--- src/rtl/alu_op_sequencer_if.sv ---
// Host/ALU/result-port bundle for alu_op_sequencer.
// The sequencer binds to the slave modport. The host side (program port, result consumer and ALU) binds to the master modport.
interface alu_op_sequencer_if #(
  parameter int ADDR_W = 3,
  parameter int OP_W   = 3,
  parameter int DATA_W = 8
);
  logic              prog_we;
  logic [ADDR_W-1:0] prog_addr;
  logic [OP_W-1:0]   prog_op;
  logic [ADDR_W:0]   seq_len;
  logic              start;
  logic [OP_W-1:0]   alu_op_code;
  logic [DATA_W-1:0] alu_result;
  logic [DATA_W-1:0] res_data;
  logic [ADDR_W-1:0] res_idx;
  logic              res_valid;
  logic              res_ready;
  logic              busy;
  logic              done;
  logic              err;

  modport slave (
    input  prog_we, prog_addr, prog_op, seq_len, start, alu_result, res_ready,
    output alu_op_code, res_data, res_idx, res_valid, busy, done, err
  );

  modport master (
    output prog_we, prog_addr, prog_op, seq_len, start, alu_result, res_ready,
    input  alu_op_code, res_data, res_idx, res_valid, busy, done, err
  );
endinterface

--- src/rtl/alu_op_sequencer.sv ---
// Steps the ALU op_code through a small programmable opcode list.
// Each captured ALU result is offered on a valid/ready port.
//
// state   | meaning
// IDLE    | waiting for start; program writes accepted
// ISSUE   | drive prog[idx] onto alu_op_code
// CAPTURE | ALU settles; result captured at the edge
// HOLD    | result offered; wait for res_ready
// FINISH  | one-cycle done pulse
module alu_op_sequencer #(
  parameter int DEPTH  = 8,
  parameter int ADDR_W = 3,
  parameter int OP_W   = 3,
  parameter int DATA_W = 8
) (
  input logic clk,
  input logic rst_n,
  alu_op_sequencer_if.slave bus
);
  typedef enum logic [2:0] {IDLE, ISSUE, CAPTURE, HOLD, FINISH} state_t;

  localparam logic [ADDR_W:0] DEPTH_L = (ADDR_W+1)'(DEPTH);
  localparam logic [ADDR_W:0] ONE_L   = (ADDR_W+1)'(1);

  state_t state, state_nxt;

  logic [OP_W-1:0]   prog [DEPTH];
  logic [ADDR_W:0]   len;
  logic [ADDR_W-1:0] idx;
  logic [OP_W-1:0]   op_q;
  logic [DATA_W-1:0] data_q;
  logic [ADDR_W-1:0] res_idx_q;
  logic              err_q;

  logic len_ok;
  logic last;
  logic launch;

  assign len_ok = (bus.seq_len != '0) && (bus.seq_len <= DEPTH_L);
  assign last   = ({1'b0, idx} == (len - ONE_L));
  assign launch = (state == IDLE) && bus.start && len_ok;

  always_ff @(posedge clk or negedge rst_n) begin
    if (!rst_n) state <= IDLE;
    else        state <= state_nxt;
  end

  always_comb begin
    state_nxt = state;
    case (state)
      IDLE:    if (launch) state_nxt = ISSUE;
      ISSUE:   state_nxt = CAPTURE;
      CAPTURE: state_nxt = HOLD;
      HOLD:    if (bus.res_ready) state_nxt = last ? FINISH : ISSUE;
      FINISH:  state_nxt = IDLE;
      default: state_nxt = IDLE;
    endcase
  end

  // Status outputs decode straight from state, so an async reset clears them at once.
  always_comb begin
    bus.busy        = (state != IDLE);
    bus.done        = (state == FINISH);
    bus.res_valid   = (state == HOLD);
    bus.alu_op_code = op_q;
    bus.res_data    = data_q;
    bus.res_idx     = res_idx_q;
    bus.err         = err_q;
  end

  always_ff @(posedge clk or negedge rst_n) begin
    if (!rst_n) begin
      for (int i = 0; i < DEPTH; i++) prog[i] <= '0;
      len       <= '0;
      idx       <= '0;
      op_q      <= '0;
      data_q    <= '0;
      res_idx_q <= '0;
      err_q     <= 1'b0;
    end else begin
      err_q <= (state == IDLE) && bus.start && !len_ok;
      if ((state == IDLE) && bus.prog_we) prog[bus.prog_addr] <= bus.prog_op;
      if (launch) begin
        len <= bus.seq_len;
        idx <= '0;
      end
      if (state == ISSUE) op_q <= prog[idx];
      if (state == CAPTURE) begin
        data_q    <= bus.alu_result;
        res_idx_q <= idx;
      end
      if ((state == HOLD) && bus.res_ready && !last) idx <= idx + 1'b1;
    end
  end
endmodule

--- src/flat_wrapper.sv ---
// flat-port wrapper written by rule: the top's interface ports become plain ports
module alu_op_sequencer_flat 
#(
  parameter int DEPTH  = 8,
  parameter int ADDR_W = 3,
  parameter int OP_W   = 3,
  parameter int DATA_W = 8
)
  (clk, rst_n, bus_prog_we, bus_prog_addr, bus_prog_op, bus_seq_len, bus_start, bus_alu_result, bus_res_ready, bus_alu_op_code, bus_res_data, bus_res_idx, bus_res_valid, bus_busy, bus_done, bus_err);
  alu_op_sequencer_if #(.ADDR_W(ADDR_W), .OP_W(OP_W), .DATA_W(DATA_W)) bus_i ();
  input logic clk;
  input logic rst_n;
  input wire logic [$bits(bus_i.prog_we)-1:0] bus_prog_we;
  input wire logic [$bits(bus_i.prog_addr)-1:0] bus_prog_addr;
  input wire logic [$bits(bus_i.prog_op)-1:0] bus_prog_op;
  input wire logic [$bits(bus_i.seq_len)-1:0] bus_seq_len;
  input wire logic [$bits(bus_i.start)-1:0] bus_start;
  input wire logic [$bits(bus_i.alu_result)-1:0] bus_alu_result;
  input wire logic [$bits(bus_i.res_ready)-1:0] bus_res_ready;
  output wire logic [$bits(bus_i.alu_op_code)-1:0] bus_alu_op_code;
  output wire logic [$bits(bus_i.res_data)-1:0] bus_res_data;
  output wire logic [$bits(bus_i.res_idx)-1:0] bus_res_idx;
  output wire logic [$bits(bus_i.res_valid)-1:0] bus_res_valid;
  output wire logic [$bits(bus_i.busy)-1:0] bus_busy;
  output wire logic [$bits(bus_i.done)-1:0] bus_done;
  output wire logic [$bits(bus_i.err)-1:0] bus_err;
  assign bus_i.prog_we = bus_prog_we;
  assign bus_i.prog_addr = bus_prog_addr;
  assign bus_i.prog_op = bus_prog_op;
  assign bus_i.seq_len = bus_seq_len;
  assign bus_i.start = bus_start;
  assign bus_i.alu_result = bus_alu_result;
  assign bus_i.res_ready = bus_res_ready;
  assign bus_alu_op_code = bus_i.alu_op_code;
  assign bus_res_data = bus_i.res_data;
  assign bus_res_idx = bus_i.res_idx;
  assign bus_res_valid = bus_i.res_valid;
  assign bus_busy = bus_i.busy;
  assign bus_done = bus_i.done;
  assign bus_err = bus_i.err;
  alu_op_sequencer #(.DEPTH(DEPTH), .ADDR_W(ADDR_W), .OP_W(OP_W), .DATA_W(DATA_W)) u_core (.clk(clk), .rst_n(rst_n), .bus(bus_i));
endmodule
--- config.mk ---
export PLATFORM = ihp-sg13g2
export DESIGN_NAME = alu_op_sequencer_flat
export DESIGN_NICKNAME = d
export VERILOG_FILES = /design/src/rtl/alu_op_sequencer_if.sv /design/src/rtl/alu_op_sequencer.sv /design/src/flat_wrapper.sv
export SDC_FILE = /design/constraint.sdc
export NUM_CORES = 1
export LEC_CHECK = 0
export ABC_CLOCK_PERIOD_IN_PS = 2700
export BUFFER_PORTS_ARGS = -buffer_cell sg13g2_buf_2
export CAP_MARGIN = 30
export CORE_AREA = 18 18 111 114
export DETAILED_ROUTE_END_ITERATION = 16
export DIE_AREA = 0 0 129 132
export HOLD_SLACK_MARGIN = 0.15
export PLACE_DENSITY = 0.73
export REMOVE_ABC_BUFFERS = 1
export SLEW_MARGIN = 20
export SYNTH_ARGS = -nofsm -noshare
export SYNTH_HDL_FRONTEND = slang
export SYNTH_SLANG_ARGS = --single-unit
export TNS_END_PERCENT = 10
--- constraint.sdc ---
create_clock -name clk -period 2.7 [get_ports clk]
set_input_delay 0.675 -clock clk [delete_from_list [all_inputs] [get_ports clk]]
set_output_delay 0.675 -clock clk [all_outputs]
set_load 0.03 [all_outputs]
==> results_dict.tcl, run 1 <==
set metrics [dict create \
    ioPinCount 41 \
    worstMarginPinSlew_ps 405.3 \
    area_delta_synth_final_pct 12.43 \
    nets 266 \
    first_iter_violations 79 \
    die_x_um 129 \
    layout-drive-gt1-share_pct 22.98 \
    max_slew_margin_pct 83.84 \
    grt_overflow_total 0 \
    ys.flop_type "dfrbpq_1" \
    arrival_ps 820 \
    worstPathRequired_ps 2030 \
    power.share.combinational_pct 29.9 \
    fin_cells 248 \
    final_antenna_net_count 0 \
    final_core_util_pct 54.18 \
    crit_type "flip-flop to primary output" \
    hold_violations 0 \
    wl_per_cell_um 27.69 \
    yosys.area.top_type_share_pct 56.90 \
    clock-skew-final_ps 2.919 \
    pre_cts_slack_ps 1040 \
    cts_sinks 49 \
    worstPathMaxFanout 7 \
    fin_hold_ws_ps 288.5 \
    fin_crit_ps 1492 \
    htreeDepth 3 \
    dp.cells 232 \
    dr.pass1.iters 4 \
    rsz0062_at_grt "no" \
    power_switching_uw 664.2 \
    die_y_um 132 \
    antenna_found_initial 0 \
    end_kind "primary output" \
    synth.distinct_cells 30 \
    seqPwrFrac_pct 58.9 \
    clk_latency_ps 230 \
    fillCellCount 468 \
    gp_congestion 0.4697 \
    wirelength_um 6868 \
    grt_max_degree 9 \
    final-seq-area_um2 2400 \
    diodes 0 \
    multi_input_area_um2 1671 \
    avgSynthCellArea_um2 22.80 \
    ys_warn_count 1 \
    core-area_um2 8754 \
    p_leak_nw 277.5 \
    p_per_area_nw_per_um2 551.1 \
    yosysTopAreaCell "dfrbpq_1" \
    num_vias 1523 \
    ir_worst_vdd_mv 3.713 \
    drv_fanout 0 \
    hold_buffers 0 \
    dieArea_um2 17030 \
    startpoint_type "flip-flop" \
    taps 0 \
    cts_buffers 9 \
    vias_per_cell 6.141 \
    synth_seq_cells 49 \
    syn_area_um2 4218 \
    fmaxAchievable_mhz 670.3 \
    clockBufferDepth 2 \
    cts_tree "built" \
    period_share_pct 55.25 \
    cts_root_buf "buf_4" \
    rows 25 \
    p_int_mw 1.949 \
    hpwlAfterDp_um 5246 \
    grt_pass1_vias 1648 \
    track_usage_pct 5.886 \
    synth_area_leaders "dfrbpq_1, mux2_1, mux4_1" \
    worst_hold_path_type "flip-flop to flip-flop" \
    port_buffers 40 \
    initial_utilization_pct 48.19 \
    status "finished clean" \
    fin_tns_setup_ps 0 \
    synth.yosys.seq_area_share_pct 56.90 \
    clkPwrFrac_pct 11.1 \
    grt_pass1_wl_um 10910 \
    cap_viol_max_count 0 \
    cts_resized 0 \
    syn_inst 185 \
    drc 0 \
    setup_slack_ps 1208 \
    cts_setup_buffers 0 \
    switching_share_pct 25.41 \
    reg2reg_setup_slack_ps 1410 \
    clk_pin_slew_ps 50 \
    drv_slew 0 \
    setup_viol 0 \
]
## synthesized netlist by cell type (2+ instances only)
cell type and count:
dfrbpq_1 49, mux2_1 36, a21oi_1 9, nand2_1 9
nor2_1 9, o21ai_1 8, inv_1 7, nand3_1 7
and2_1 6, mux4_1 6, nor3_1 5, nor2b_1 3
nor3_2 3, or3_1 3, or4_1 3, a221oi_1 2
and3_1 2, buf_2 2, inv_2 2, nor2_2 2
or2_1 2, xnor2_1 2
## per-layer routing
layer	global-route usage, %	vias up	wire [um]
Metal4	0.2430	0	91
Metal1	-	828	-
Metal2	14.82	683	3715
Metal3	9.066	12	3061
Metal5	0	-	0
## flip-flops by register name (all words and copies together), names as in the netlist
signal / count
u_core.len: 4
u_core.idx: 3
u_core.bus.alu_op_code: 3
u_core.bus.res_data: 8
u_core.bus.res_idx: 3
u_core.bus.err: 1
u_core.prog: 24
u_core.state: 3
## power groups by stage
stage               Combinational (mW)  Clock [mW]  Sequential, mW
finish                           0.782       0.291            1.54
global route                     0.857       0.330            1.57
CTS                              0.794       0.303            1.54
detailed placement               0.790           0            1.56
global placement                 0.773           0            1.55
floorplan                        0.464           0            1.63
## path summary, 6_finish.rpt
| check | start | endpoint | cells past startpoint |
|---|---|---|---|
| max | u_core.state[0] | bus_busy | 3 |
| min | u_core.bus.res_idx[0] | u_core.bus.res_idx[0] | 2 |
| max reg2reg | u_core.len[1] | u_core.state[0] | 6 |
| min reg2reg | u_core.bus.res_idx[0] | u_core.bus.res_idx[0] | 2 |
| max in group asynchronous | rst_n | u_core.bus.res_data[3] | 3 |
| min in group asynchronous | rst_n | u_core.prog[15] | 1 |
## kinds of logic after synthesis
kind of cell              Yosys count  share of synthesized area, %
AOI/OAI and AO/OA                  19                         4.344
buffers and inverters              14                         3.484
xor gates and xnor gates            2                        0.6882
muxes                              42                         20.90
DFF                                49                         56.90
and+or+nand+nor                    59                         13.68
## cell usage in the layout (no fill, tap or decap), drive strengths merged
cell / netlist / layout
nand3: 7 / 7
nand2b: 1 / 1
nor2: 11 / 11
mux4: 6 / 6
or3: 3 / 3
o21ai: 8 / 8
inv: 9 / 16
dfrbpq: 49 / 49
a221oi: 2 / 2
buf: 5 / 61
nand4: 1 / 1
and4: 1 / 1
xnor2: 2 / 2
nor2b: 4 / 4
and3: 2 / 2
nor3: 8 / 8
nand3b: 1 / 1
mux2: 36 / 36
or4: 3 / 3
a21oi: 9 / 9
nand2: 9 / 9
or2: 2 / 2
and2: 6 / 6
## final cells by class
cell class	instances	area share, %
clock inverters	7	0.8034
inverters	9	1.109
flip-flops and latches	49	50.61
multi-input cells	122	35.23
repair buffers	52	9.487
clock buffers	9	2.754
## worst max-delay path: stages (launching register included)
cell	delay [ps]
dfrbpq_1	240
nor3_1	180
inv_1	60
buf_2	110
## stage by stage
step | total power, mW | area, um^2
after global routing | 2.754 | 4743
final | 2.614 | 4743
after detailed placement | 2.346 | 4574
after floorplan | 2.097 | 4124
after CTS | 2.640 | 4743
after global placement | 2.325 | 4574
Power figures use the tool's default switching activity.
==> run 2: changes to the inputs <==
--- a/config.mk
+++ b/config.mk
@@ -5,14 +5,14 @@
 export SDC_FILE = /design/constraint.sdc
 export NUM_CORES = 1
 export LEC_CHECK = 0
-export ABC_CLOCK_PERIOD_IN_PS = 2700
+export ABC_CLOCK_PERIOD_IN_PS = 1250
 export BUFFER_PORTS_ARGS = -buffer_cell sg13g2_buf_2
 export CAP_MARGIN = 30
 export CORE_AREA = 18 18 111 114
 export DETAILED_ROUTE_END_ITERATION = 16
 export DIE_AREA = 0 0 129 132
 export HOLD_SLACK_MARGIN = 0.15
-export PLACE_DENSITY = 0.73
+export PLACE_DENSITY = 0.76
 export REMOVE_ABC_BUFFERS = 1
 export SLEW_MARGIN = 20
 export SYNTH_ARGS = -nofsm -noshare
==> constraint.sdc (replaced) <==
create_clock -name clk -period 1.25 [get_ports clk]
set_input_delay 0.3125 -clock clk [delete_from_list [all_inputs] [get_ports clk]]
set_output_delay 0.3125 -clock clk [all_outputs]
set_load 0.03 [all_outputs]
==> results_dict.tcl, run 2 (synthesized netlist as in run 1, its figures left out) <==
set metrics [dict create \
    status "finished clean" \
    regMostFlops "u_core.prog" \
    track_usage_pct 5.964 \
    hold_buffers 0 \
    final_antenna_net_count 0 \
    setup_viol 0 \
    layout-drive-gt1-share_pct 25.10 \
    reg2reg_to "u_core.state[0]" \
    rr_worst_depth 6 \
    wl_metal4_um 34 \
    wl_metal2_um 3876 \
    fin_hold_ws_ps 257.3 \
    taps 0 \
    drv_fanout 0 \
    cts_buffers 9 \
    port_buffers 40 \
    diodes 0 \
    ioPinCount 41 \
    ir_worst_vdd_mv 8.228 \
    dp.cells 235 \
    rows 25 \
    area_delta_synth_final_pct 13.20 \
    crit_path_cell_trace "nor3_1 -> inv_1 -> buf_2" \
    crit_slowest_cell "dfrbpq_1" \
    worstPathMaxFanout 7 \
    clock-skew-final_ps 2.771 \
    grt_max_degree 9 \
    hpwlAfterDp_um 5349 \
    hold_violations 0 \
    max_slew_margin_pct 84.91 \
    first_iter_violations 85 \
    cts_root_buf "buf_4" \
    reg2reg_setup_slack_ps 100 \
    startpoint_type "flip-flop" \
    initial_utilization_pct 48.19 \
    crit_type "flip-flop to primary output" \
    num_vias 1562 \
    worstPathRequired_ps 940 \
    final_core_util_pct 54.55 \
    rsz0062_at_grt "no" \
    grt_pass1_vias 1699 \
    clk_pin_slew_ps 50 \
    worst_hold_path_type "primary input to flip-flop" \
    rr_startpoint "u_core.len[1]" \
    core-area_um2 8754 \
    cts_tree "built" \
    grt_pass1_wl_um 11150 \
    fin_crit_ps 1150 \
    clk_latency_ps 230 \
    cap_viol_max_count 0 \
    htreeDepth 3 \
    fmaxAchievable_mhz 869.6 \
    wl_per_cell_um 27.66 \
    worstMarginPinSlew_ps 378.4 \
    cts_sinks 49 \
    fillCellCount 466 \
    gp_congestion 0.4642 \
    arrival_ps 840 \
    hold_path_depth 3 \
    vias_per_cell 6.223 \
    drv_slew 0 \
    dieArea_um2 17030 \
    end_kind "primary output" \
    hp-start "bus_start" \
    wl_metal3_um 3033 \
    top_layer "Metal4" \
    crit_path_max_incr_delay_ps 230 \
    layout_common_cells "dfrbpq_1, buf_2, mux2_1" \
    fin_cells 251 \
    fin_tns_setup_ps 0 \
    p_per_area_nw_per_um2 1189 \
    die_x_um 129 \
    dr.pass1.iters 4 \
    antenna_found_initial 0 \
    wirelength_um 6943 \
    hold-path-endpoint "u_core.bus.err" \
    grt_overflow_total 0 \
    p_leak_nw 275.9 \
    final_common_cell "dfrbpq_1" \
    nets 269 \
    die_y_um 132 \
    largest_register_ffs 24 \
    period_share_pct 91.99 \
    cts_setup_buffers 0 \
    clockBufferDepth 2 \
    drc 0 \
]
## run 2: cell types whose count changed in the layout (fill, tap and decap cells not counted), sizes merged
cell  change
buf       +3
## run 2: repair_timing
| action | in CTS | in global routing |
|---|---|---|
| endpoints found under the setup margin | 0 | 2 |
| gates resized for setup | 0 | 2 |
| hold endpoints to repair | 0 | 0 |
## run 2: worst max path at each step
| stage | start | end | slack [ps] | cells past startpoint |
|---|---|---|---|---|
| finish | u_core.state[1] | bus_busy | 100 | 3 |
| global route | u_core.len[1] | u_core.state[0] | 7 | 6 |
| CTS | u_core.state[0] | bus_busy | 80 | 3 |
| detailed placement | bus_seq_len[2] | u_core.idx[2] | 70 | 7 |
| global placement | bus_prog_addr[0] | u_core.prog[9] | 80 | 6 |
| floorplan | u_core.idx[0] | u_core.state[0] | -80 | 5 |
## run 2: area by class of cell
| class | count | area (um^2) | share of cell area, % |
|---|---|---|---|
| Sequential cell | 49 | 2400 | 50.27 |
| Multi-Input combinational cell | 122 | 1671 | 34.99 |
| Timing Repair Buffer | 55 | 482.6 | 10.11 |
| Clock buffer | 9 | 130.6 | 2.736 |
| Inverter | 9 | 52.62 | 1.102 |
| Clock inverter | 7 | 38.10 | 0.7979 |
## run 2: per-stage QoR
step           area (um^2)  worst slack, ps  power, mW
3_5_place_dp          4603            74.67      5.090
2_1_floorplan         4124           -79.99      4.529
5_1_grt               4776            6.903      5.981
3_3_place_gp          4603            83.50      5.039
6_report              4776            100.1      5.679
4_1_cts               4772            84.14      5.714
## run 2: per-layer routing
| layer | vias up | track usage (%) |
|---|---|---|
| Metal5 | - | 0 |
| Metal2 | 712 | 15.12 |
| Metal4 | 0 | 0 |
| Metal1 | 840 | - |
| Metal3 | 10 | 9.302 |
## run 2: critical path: cells and delay by family (launching register included)
kind	cells	cell delay [ps]
buffers and inverters	2	170
flip-flops	1	230
AND/OR/NAND/NOR	1	200
## run 2: power breakdown
group          switching (mW)  total, mW  internal [mW]
combinational           0.815       1.72          0.905
sequential              0.281       3.33           3.04
clock                   0.350      0.633          0.282
==> run 3: changes to the inputs <==
--- a/config.mk
+++ b/config.mk
@@ -9,6 +9,7 @@
 export BUFFER_PORTS_ARGS = -buffer_cell sg13g2_buf_2
 export CAP_MARGIN = 30
 export CORE_AREA = 18 18 111 114
+export CTS_BUF_LIST = sg13g2_buf_8 sg13g2_buf_16
 export DETAILED_ROUTE_END_ITERATION = 16
 export DIE_AREA = 0 0 129 132
 export HOLD_SLACK_MARGIN = 0.15
==> results_dict.tcl, run 3 (synthesized netlist as in run 1, its figures left out) <==
set metrics [dict create \
    fin_hold_ws_ps 281.6 \
    place_area_um2 4603 \
    worstMarginPinSlew_ps 386.6 \
    diodes 0 \
    setup_viol 0 \
    stdcell_area_um2 4855 \
    end_kind "flip-flop" \
    dieArea_um2 17030 \
    cts_setup_buffers 0 \
    area_delta_synth_final_pct 15.10 \
    finalPower_mw 5.992 \
    clk_latency_ps 170 \
    taps 0 \
    drv_slew 0 \
    clock-skew-final_ps 1.800 \
    fmaxAchievable_mhz 875.9 \
    power.share.combinational_pct 28.7 \
    cts_sinks 49 \
    switching_share_pct 24.85 \
    die_y_um 132 \
    regMostFlops "u_core.prog" \
    pre_cts_slack_ps 74.67 \
    reg2reg_setup_slack_ps 110 \
    cap_viol_max_count 0 \
    cts_buffers 9 \
    gp_congestion 0.4642 \
    largest_register_ffs 24 \
    nets 269 \
    drv_fanout 0 \
    fin_cells 251 \
    grt_overflow_total 0 \
    clk_pin_slew_ps 30 \
    fin_tns_setup_ps 0 \
    antenna_found_initial 0 \
    crit_type "flip-flop to flip-flop" \
    dr.pass1.iters 4 \
    power_switching_mw 1.489 \
    wl_per_cell_um 27.55 \
    core-area_um2 8754 \
    htreeDepth 3 \
    wirelength_um 6914 \
    status "finished clean" \
    layout_common_cells "dfrbpq_1, buf_2, mux2_1" \
    clkPwrFrac_pct 15.7 \
    port_buffers 40 \
    track_usage_pct 5.988 \
    p_int_mw 4.502 \
    num_vias 1560 \
    worstPathMaxFanout 6 \
    p_per_area_nw_per_um2 1234 \
    arrival_ps 1200 \
    grt_max_degree 9 \
    startpoint_type "flip-flop" \
    grt_pass1_vias 1697 \
    fin_crit_ps 1142 \
    grt_pass1_wl_um 11160 \
    vias_per_cell 6.215 \
    rows 25 \
    p_leak_nw 274.7 \
    setup_slack_ps 108.3 \
    final_core_util_pct 55.46 \
    dp.cells 235 \
    max_slew_margin_pct 84.58 \
    first_iter_violations 106 \
    ir_worst_vdd_mv 8.109 \
    drc 0 \
    period_share_pct 91.34 \
    cts_root_buf "buf_8" \
    worstPathRequired_ps 1310 \
    fillCellCount 457 \
    clockBufferDepth 2 \
    cts_tree "built" \
    layout-drive-gt1-share_pct 24.70 \
    hpwlAfterDp_um 5349 \
    seqPwrFrac_pct 55.7 \
    worst_hold_path_type "flip-flop to flip-flop" \
    hp-start "u_core.bus.res_idx[0]" \
    initial_utilization_pct 48.19 \
    ioPinCount 41 \
    final_common_cell "dfrbpq_1" \
    startpoint "u_core.len[1]" \
    final_antenna_net_count 0 \
    rr_startpoint "u_core.len[1]" \
    hold_violations 0 \
    die_x_um 129 \
]
[run 3: cell type report]
| class | count | area [um^2] | share of cell area, % |
|---|---|---|---|
| clock buffer | 9 | 212.3 | 4.372 |
| clock inverter | 7 | 38.10 | 0.7848 |
| inverter | 9 | 52.62 | 1.084 |
| multi-input combinational | 122 | 1671 | 34.42 |
| sequential | 49 | 2400 | 49.44 |
| timing repair buffer | 55 | 480.8 | 9.903 |
[run 3: path summary, 6_finish.rpt]
kind                            depth (start not counted)                endpoint
worst max-delay path                                    6           u_core.idx[0]
worst min-delay path                                    2   u_core.bus.res_idx[0]
worst max register to register                          6           u_core.idx[0]
worst min register to register                          2   u_core.bus.res_idx[0]
max in group asynchronous                               3  u_core.bus.res_data[7]
min in group asynchronous                               1          u_core.prog[0]
[run 3: repair_timing]
action                                 CTS  global route
hold buffers                             0             0
setup endpoints to repair                0             2
endpoints found under the hold margin    0             0
resized for setup                        0             1
[run 3: worst max-delay path: stages (launching register included)]
cell      delay, ps
dfrbpq_1        220
xnor2_1         140
or3_1           150
a221oi_1        180
buf_1           170
nor2_2           50
mux2_1          130
[run 3: routing by layer]
layer	vias up	track usage [%]	wire length [um]
Metal5	-	0	0
Metal4	0	0	56
Metal3	12	9.323	3005
Metal1	842	-	-
Metal2	706	15.20	3853
[run 3: power groups by stage]
| stage | combinational [mW] | clock (mW) | sequential (mW) |
|---|---|---|---|
| floorplan | 1.00 | 0 | 3.53 |
| global placement | 1.69 | 0 | 3.35 |
| detailed placement | 1.73 | 0 | 3.36 |
| CTS | 1.73 | 0.958 | 3.35 |
| global route | 1.88 | 1.02 | 3.40 |
| finish | 1.72 | 0.938 | 3.34 |
